File: src/rtl/ex_muldiv_unit.sv
// ---------------------------------------------------------------------------
// ex_muldiv_unit
//
// Iterative RV32M/RV64M multiply/divide unit that sits in the execute stage
// next to the single-cycle ALU. One operation is in flight at a time.
//
// Multiplies use a 2*XLEN shift-add accumulator that retires
// MUL_BITS_PER_CYCLE multiplier bits per CALC cycle. Divides use a radix-2
// restoring divider that retires one quotient bit per cycle. Both work on
// operand magnitudes, and the result sign is applied when the result is
// written into the output register.
//
// Optional build macro:
//   MULDIV_EARLY_OUT_EN - a multiply leaves CALC as soon as the remaining
//                         multiplier bits are all zero (a zero multiplier
//                         goes straight to DONE). Divide timing is unchanged.
//
// Ports:
//   clk, rst         clock, synchronous active-high reset
//   flush_i          abort the in-flight op and drop its response
//   req_valid_i      request valid        req_ready_o   unit can accept
//   op_i             funct3 (MUL..REMU)   rs1_i, rs2_i  operands
//   rd_i             destination tag
//   resp_valid_o     result valid         resp_ready_i  consumer takes it
//   result_o, rd_o   result and its tag
//   busy_o           high in CALC or DONE
// ---------------------------------------------------------------------------
module ex_muldiv_unit #(
  parameter int XLEN               = 32,
  parameter int MUL_BITS_PER_CYCLE = 4,
  parameter int RD_W               = 5
) (
  input  logic            clk,
  input  logic            rst,
  input  logic            flush_i,
  input  logic            req_valid_i,
  output logic            req_ready_o,
  input  logic [2:0]      op_i,
  input  logic [XLEN-1:0] rs1_i,
  input  logic [XLEN-1:0] rs2_i,
  input  logic [RD_W-1:0] rd_i,
  output logic            resp_valid_o,
  input  logic            resp_ready_i,
  output logic [XLEN-1:0] result_o,
  output logic [RD_W-1:0] rd_o,
  output logic            busy_o
);

  localparam int K_MUL = XLEN / MUL_BITS_PER_CYCLE;
  localparam int CNT_W = $clog2(XLEN) + 1;

  localparam logic [CNT_W-1:0] MUL_LAST = CNT_W'(K_MUL - 1);
  localparam logic [CNT_W-1:0] DIV_LAST = CNT_W'(XLEN - 1);
  localparam logic [XLEN-1:0]  XMIN     = {1'b1, {(XLEN-1){1'b0}}};

  localparam logic [1:0] S_IDLE = 2'd0;
  localparam logic [1:0] S_CALC = 2'd1;
  localparam logic [1:0] S_DONE = 2'd2;

  localparam logic [2:0] OP_MUL    = 3'd0;
  localparam logic [2:0] OP_MULH   = 3'd1;
  localparam logic [2:0] OP_MULHSU = 3'd2;
  localparam logic [2:0] OP_DIV    = 3'd4;
  localparam logic [2:0] OP_REM    = 3'd6;

  // Conditional two's-complement negation, operand width and product width.
  function automatic logic [XLEN-1:0] cond_neg(input logic [XLEN-1:0] v,
                                               input logic            neg);
    return neg ? -v : v;
  endfunction

  function automatic logic [2*XLEN-1:0] cond_neg_w(input logic [2*XLEN-1:0] v,
                                                   input logic              neg);
    return neg ? -v : v;
  endfunction

  // -------------------------------------------------------------------------
  // State
  //   Multiply: acc = partial product, mcand = shifted multiplicand,
  //             mplier = unprocessed multiplier bits (shifted right).
  //   Divide:   acc[XLEN-1:0] = partial remainder, mplier = dividend bits
  //             shifting out while quotient bits shift in,
  //             mcand[XLEN-1:0] = divisor magnitude.
  // -------------------------------------------------------------------------
  logic [1:0]        state_q,  state_d;
  logic [2:0]        op_q,     op_d;
  logic [RD_W-1:0]   rd_q,     rd_d;
  logic [CNT_W-1:0]  cnt_q,    cnt_d;
  logic [2*XLEN-1:0] acc_q,    acc_d;
  logic [2*XLEN-1:0] mcand_q,  mcand_d;
  logic [XLEN-1:0]   mplier_q, mplier_d;
  logic              neg_q,    neg_d;   // negate product / quotient
  logic              dneg_q,   dneg_d;  // dividend was negative (remainder sign)
  logic [XLEN-1:0]   result_q, result_d;

  // -------------------------------------------------------------------------
  // Handshake
  // -------------------------------------------------------------------------
  logic accept;

  assign req_ready_o = ~rst & ~flush_i &
                       ((state_q == S_IDLE) | ((state_q == S_DONE) & resp_ready_i));
  assign accept      = req_valid_i & req_ready_o;

  assign resp_valid_o = (state_q == S_DONE);
  assign busy_o       = (state_q != S_IDLE);
  assign result_o     = result_q;
  assign rd_o         = rd_q;

  // -------------------------------------------------------------------------
  // Request decode: signedness, magnitudes and the cases that skip CALC
  // -------------------------------------------------------------------------
  logic            a_signed, b_signed, a_neg, b_neg;
  logic            div_zero, div_ovf, mul_zero, special;
  logic [XLEN-1:0] a_mag, b_mag, special_res;

  assign a_signed = (op_i == OP_MUL) | (op_i == OP_MULH) | (op_i == OP_MULHSU) |
                    (op_i == OP_DIV) | (op_i == OP_REM);
  assign b_signed = (op_i == OP_MUL) | (op_i == OP_MULH) |
                    (op_i == OP_DIV) | (op_i == OP_REM);
  assign a_neg    = a_signed & rs1_i[XLEN-1];
  assign b_neg    = b_signed & rs2_i[XLEN-1];
  assign a_mag    = cond_neg(rs1_i, a_neg);
  assign b_mag    = cond_neg(rs2_i, b_neg);

  assign div_zero = op_i[2] & (rs2_i == '0);
  // Only the signed divides (op_i[0] == 0) can overflow.
  assign div_ovf  = op_i[2] & ~op_i[0] & (rs1_i == XMIN) & (rs2_i == '1);

`ifdef MULDIV_EARLY_OUT_EN
  assign mul_zero = ~op_i[2] & (b_mag == '0);
`else
  assign mul_zero = 1'b0;
`endif

  assign special = div_zero | div_ovf | mul_zero;

  // op_i[1] selects remainder (REM/REMU) over quotient (DIV/DIVU).
  // A zero multiplier yields zero, which is the default.
  always_comb begin
    special_res = '0;
    if (div_zero) begin
      special_res = op_i[1] ? rs1_i : '1;
    end else if (div_ovf) begin
      special_res = op_i[1] ? '0 : rs1_i;
    end
  end

  // -------------------------------------------------------------------------
  // One CALC iteration of each datapath
  // -------------------------------------------------------------------------
  logic [2*XLEN-1:0] partial, acc_step, mcand_step, prod_fin;
  logic [XLEN-1:0]   mplier_step, mul_res;
  logic [XLEN:0]     div_shift, div_diff;
  logic [XLEN-1:0]   rem_step, quot_step, div_res;
  logic              mul_last;

  always_comb begin
    partial = '0;
    for (int i = 0; i < MUL_BITS_PER_CYCLE; i++) begin
      if (mplier_q[i]) begin
        partial = partial + (mcand_q << i);
      end
    end
    acc_step    = acc_q + partial;
    mcand_step  = mcand_q << MUL_BITS_PER_CYCLE;
    mplier_step = mplier_q >> MUL_BITS_PER_CYCLE;
    prod_fin    = cond_neg_w(acc_step, neg_q);
    mul_res     = (op_q == OP_MUL) ? prod_fin[XLEN-1:0] : prod_fin[2*XLEN-1:XLEN];
  end

`ifdef MULDIV_EARLY_OUT_EN
  assign mul_last = (cnt_q == MUL_LAST) | (mplier_step == '0);
`else
  assign mul_last = (cnt_q == MUL_LAST);
`endif

  // Restoring step: shift the next dividend bit into the remainder and keep
  // the subtraction only if it did not borrow.
  always_comb begin
    div_shift = {acc_q[XLEN-1:0], mplier_q[XLEN-1]};
    div_diff  = div_shift - {1'b0, mcand_q[XLEN-1:0]};
    if (div_diff[XLEN]) begin
      rem_step  = div_shift[XLEN-1:0];
      quot_step = {mplier_q[XLEN-2:0], 1'b0};
    end else begin
      rem_step  = div_diff[XLEN-1:0];
      quot_step = {mplier_q[XLEN-2:0], 1'b1};
    end
    div_res = op_q[1] ? cond_neg(rem_step, dneg_q) : cond_neg(quot_step, neg_q);
  end

  // -------------------------------------------------------------------------
  // Next state
  // -------------------------------------------------------------------------
  always_comb begin
    state_d  = state_q;
    op_d     = op_q;
    rd_d     = rd_q;
    cnt_d    = cnt_q;
    acc_d    = acc_q;
    mcand_d  = mcand_q;
    mplier_d = mplier_q;
    neg_d    = neg_q;
    dneg_d   = dneg_q;
    result_d = result_q;

    case (state_q)
      S_CALC: begin
        cnt_d = cnt_q + CNT_W'(1);
        if (op_q[2]) begin
          acc_d    = {{XLEN{1'b0}}, rem_step};
          mplier_d = quot_step;
          if (cnt_q == DIV_LAST) begin
            state_d  = S_DONE;
            result_d = div_res;
          end
        end else begin
          acc_d    = acc_step;
          mcand_d  = mcand_step;
          mplier_d = mplier_step;
          if (mul_last) begin
            state_d  = S_DONE;
            result_d = mul_res;
          end
        end
      end
      S_DONE: begin
        if (resp_ready_i) begin
          state_d = S_IDLE;
        end
      end
      default: ;
    endcase

    // An accept in DONE overrides the return to IDLE so issue is bubble-free.
    if (accept) begin
      op_d   = op_i;
      rd_d   = rd_i;
      cnt_d  = '0;
      acc_d  = '0;
      neg_d  = a_neg ^ b_neg;
      dneg_d = a_neg;
      if (op_i[2]) begin
        mcand_d  = {{XLEN{1'b0}}, b_mag};
        mplier_d = a_mag;
      end else begin
        mcand_d  = {{XLEN{1'b0}}, a_mag};
        mplier_d = b_mag;
      end
      if (special) begin
        state_d  = S_DONE;
        result_d = special_res;
      end else begin
        state_d  = S_CALC;
      end
    end

    if (flush_i) begin
      state_d = S_IDLE;
    end
  end

  always_ff @(posedge clk) begin
    if (rst) begin
      state_q  <= S_IDLE;
      op_q     <= '0;
      rd_q     <= '0;
      cnt_q    <= '0;
      acc_q    <= '0;
      mcand_q  <= '0;
      mplier_q <= '0;
      neg_q    <= 1'b0;
      dneg_q   <= 1'b0;
      result_q <= '0;
    end else begin
      state_q  <= state_d;
      op_q     <= op_d;
      rd_q     <= rd_d;
      cnt_q    <= cnt_d;
      acc_q    <= acc_d;
      mcand_q  <= mcand_d;
      mplier_q <= mplier_d;
      neg_q    <= neg_d;
      dneg_q   <= dneg_d;
      result_q <= result_d;
    end
  end

endmodule

File: config.mk
export PLATFORM = asap7
export DESIGN_NAME = ex_muldiv_unit
export DESIGN_NICKNAME = d
export VERILOG_FILES = /design/src/rtl/ex_muldiv_unit.sv
export SDC_FILE = /design/constraint.sdc
export NUM_CORES = 2
export LEC_CHECK = 0
export ABC_CLOCK_PERIOD_IN_PS = 2700
export BUFFER_PORTS_ARGS = -buffer_cell BUFx2_ASAP7_75t_R
export CORE_ASPECT_RATIO = 1.25
export CORE_MARGIN = 2
export CORE_UTILIZATION = 35
export CORNER = BC
export DETAILED_ROUTE_END_ITERATION = 10
export PLACE_DENSITY_LB_ADDON = 0.1
export SLEW_MARGIN = 10
export SYNTH_ARGS = -nofsm -noshare
export SYNTH_HDL_FRONTEND = slang
export SYNTH_SLANG_ARGS = --single-unit
File: constraint.sdc
# times in ps, capacitances in fF
create_clock -name clk -period 2700 [get_ports clk]
set_input_delay 405 -clock clk [delete_from_list [all_inputs] [get_ports clk]]
set_output_delay 405 -clock clk [all_outputs]
set_load 1 [all_outputs]
==> summary.md <==
| Metric | Value |
|---|---|
| Synth cell types | between 50 and 60 |
| Routed wl M4 | between 1 and 1.5 mm |
| Synth top area share | 10.88% |
| CP Launch Type | flip-flop |
| Final Setup Violations | 0 |
| DRC | 0 |
| Setup CP Type | reg -> reg |
| CTS root buf | BUFx16f |
| Synth top cells by count | AO21x1 (600), XNOR2x2 (520), AND2x2 (495) |
| Syn_area_per_cell | 0.1134 um^2 |
| Flops & latches, synth | 210 |
| Post-DR wirelength/cell | roughly 3.7 um |
| Primary FF master, synth | DFFHQNx1 |
| Cell with the most instances after synthesis | AO21x1 |
| Setup bufs post-CTS | 0 |
| Largest net degree at the start of global routing | approximately 100 |
| DIE AREA | between 0.002 and 0.003 mm^2 |
| Unrepaired setup endpoints after global routing | no |
| Clock latency on the worst-skew pair | 68 ps |
| Worst setup path startpoint | mplier_q[0] |
| Buf+Inv Stages, Crit Path | 2 |
| Die Width | 45.85 um |
| CTS max path bufs | 3 |
| Vias in the first global route | 56980 |
| Cell Pwr Density | 812.1 mW/mm^2 |
| Vias post-DR | 65480 |
| Diode count | 0 |
| Number of CTS-inserted buffers | 17 |
| Ys Warns | 1 |
| Final hold vios | 0 |
| Delay-heaviest family, CP | compound AO/OA/AOI/OAI gates |
| Total Power | 0.6241 mW |
| Post-DP HPWL | roughly 20 mm |
| CTS clk-pin slew, worst paths | 15 ps |
| Fill count | 11050 |
| Status | complete, no violations |
| Sum of negative setup slack | 0 ps |
| Global route total overflow | 0 |
| Area contributors post-synth | XNOR2x2 (11%), DFFHQNx1 (8.0%), AO21x1 (6.8%) |
| Total Nets Final | 6538 |
| Critical-path maximum fanout | 71 |
| CP endpoint kind | flip-flop |
| Largest area contributor in the netlist | XNOR2x2 |
| Reg-to-reg setup timing slack | 1436 ps |
| Wl on M2 | 9.523 mm |
| P_leak | 561.7 nW |
| Mapped Nets | 6842 |
| Total wire length | 25.84 mm |
| Seq/Total Area, Yosys | 7.991% |
| Final Cell Area | 768.5 um^2 |
| Share of layout cells above drive strength 1 | 38.54% |
| CTS Sinks | 210 |
| DR pass1 iterations | 5 |
| Syn Inst Count | 6757 |
| Post-cts resize count | 0 |
| DP Area | 757.4 um^2 |
| Final Cycle Share | 46.82% |
| Core ar. | approximately 0.0022 mm^2 |
| RR Endpoint | result_o[25] |
| Total track usage | 11.34% |
| FP Rows | roughly 190 |
| Pins Over Slew Limit | 0 |
| Effective utilization at floorplan | around a third |
| H-tree Lvls | 1 |
| Initial DRC Count | 1417 |
| Fin crit period | 1264 ps |
| Reg2reg path depth | 37 |
| Clock skew | a little under 8 ps |
| Mapped cell area | around 770 um^2 |
| Setup WS post-layout | roughly 1400 ps |
| Async SR Flop Fraction | 0% |
| Port-buffer cells | approximately 120 |
| FF/Latch Area | 61.37 um^2 |
| Crit-path slowest cell | BUFx3 |
| CTS tree | built |
| Via/cell ratio | ~9.4 |
| Worst Path Required | 2752 ps |
| Worst Path Arrival | 1316 ps |
| Hold Path Origin | cnt_q[1] |
| Reg2reg start | mplier_q[0] |
| Number of I/O pins | 117 |
| Min-Delay Path Depth | 2 |
| Maxcap violations | 0 |
| Worst-margin pin slew | 286.4 ps |
| Max stage delay on crit path | just under 80 ps |
| Synth-to-layout area growth | 0.2739% |
| Area of the multi-input gates | 653.6 um^2 |
| GP Congestion | 0.6068 |
| Most used cell along the critical path | AO21x1 |
| Worst slack at placement | 1453 ps |
| Hold Crit Endpoint | cnt_q[1] |
| DIE HEIGHT | 56.32 um |
| First-pass GRT wire length | between 30 and 40 mm |
| Wire length on M3 | around 14 mm |
| Max Freq | between 0.7 and 0.8 GHz |
| Hold-fix buffers at CTS | 0 |
| Hold WC Path Type | reg -> reg |
| VDD IR max | a little under 0.7 mV |
| Slew headroom | 10.49% |
| ANT nets after route | 0 |
-- stage by stage --
step                utilization [%]  hold slack, ps  cells
CTS                           35.24           49.15   6943
global placement              34.76           48.02   6913
finish                        35.28           48.95   6946
global route                  35.28           50.91   6946
floorplan                         -           45.73   6757
detailed placement            34.77           48.29   6914
-- per-layer routing --
layer | track usage (%) | share of wire, % | vias to the layer above
M1 | - | - | 24240
M7 | 0.04696 | 0.046 | -
M5 | 1.676 | 2.2 | 4
M6 | 0.004725 | 0.015 | 2
M4 | 1.629 | 5.8 | 297
M2 | 23.78 | 37 | 37960
M3 | 26.80 | 55 | 2969
-- final cells by class --
cell class | count | area share, %
timing repair buffer | 187 | 2.053
sequential | 210 | 7.986
tap | 483 | 1.833
multi-input combinational | 5730 | 85.05
clock buffer | 24 | 1.199
clock inverter | 5 | 0.1157
inverter | 307 | 1.759
-- flip-flops by register name, indices dropped and copies added (netlist names) --
signal / count
acc_q: 64
mcand_q: 64
mplier_q: 32
result_o: 32
cnt_q: 6
rd_o: 5
op_q: 3
state_q: 2
dneg_q: 1
neg_q: 1
-- layout by cell type (no fill, tap or decap), types with 36 or more instances in the layout --
cell type / synthesis / final
AND2x2: 495 / 495
AND3x1: 259 / 258
AND4x1: 152 / 152
AND5x1: 51 / 51
AO211x2: 58 / 58
AO21x1: 600 / 600
AO221x1: 136 / 136
AO22x1: 79 / 79
AO31x2: 53 / 53
AO32x1: 52 / 52
AOI211x1: 110 / 110
AOI21x1: 185 / 185
AOI221x1: 36 / 36
BUFx2: 477 / 116
BUFx3: 22 / 63
DFFHQNx1: 210 / 204
INVx1: 307 / 302
MAJx2: 166 / 166
NAND2x1: 469 / 468
NAND3x1: 62 / 62
NOR2x1: 350 / 350
NOR3x1: 62 / 62
OA211x2: 276 / 276
OA21x2: 280 / 280
OA22x2: 59 / 59
OA31x2: 46 / 46
OAI21x1: 168 / 168
OAI22x1: 62 / 62
OR2x2: 200 / 200
OR3x1: 365 / 365
OR4x1: 176 / 176
OR5x1: 42 / 42
XNOR2x2: 520 / 520
XOR2x2: 68 / 68
-- cell families (layout without fill, tap and decap cells) --
group	count (synthesis)	count (layout)	share of synthesized area [%]
simple gates	2695	2695	33.10
compound gates	2264	2264	36.61
buf+inv	817	523	6.731
xor+xnor	597	597	12.51
flops	210	210	7.991
fa+ha+maj	174	174	3.055
-- worst register-to-register path, delay by kind of cell (launching register included) --
family | cells | stage delay [ps]
and+or+nand+nor | 13 | 393
DFF | 1 | 69
AOI/OAI and AO/OA | 16 | 427
buffers and inverters | 2 | 173
xor gates and xnor gates | 6 | 187
-- where the power goes --
group	switching (mW)	internal (mW)	total, mW
logic	0.177	0.150	0.327
registers	0.0117	0.124	0.135
clock network	0.0578	0.103	0.161
total	0.247	0.377	0.624
-- worst max path at each step --
stage               depth (start not counted)      endpoint
global route                               37  result_o[25]
detailed placement                         44  result_o[27]
floorplan                                  55  result_o[25]
finish                                     37  result_o[25]
CTS                                        44  result_o[25]
global placement                           44  result_o[27]
No activity file was read; power rests on OpenSTA's default activity.
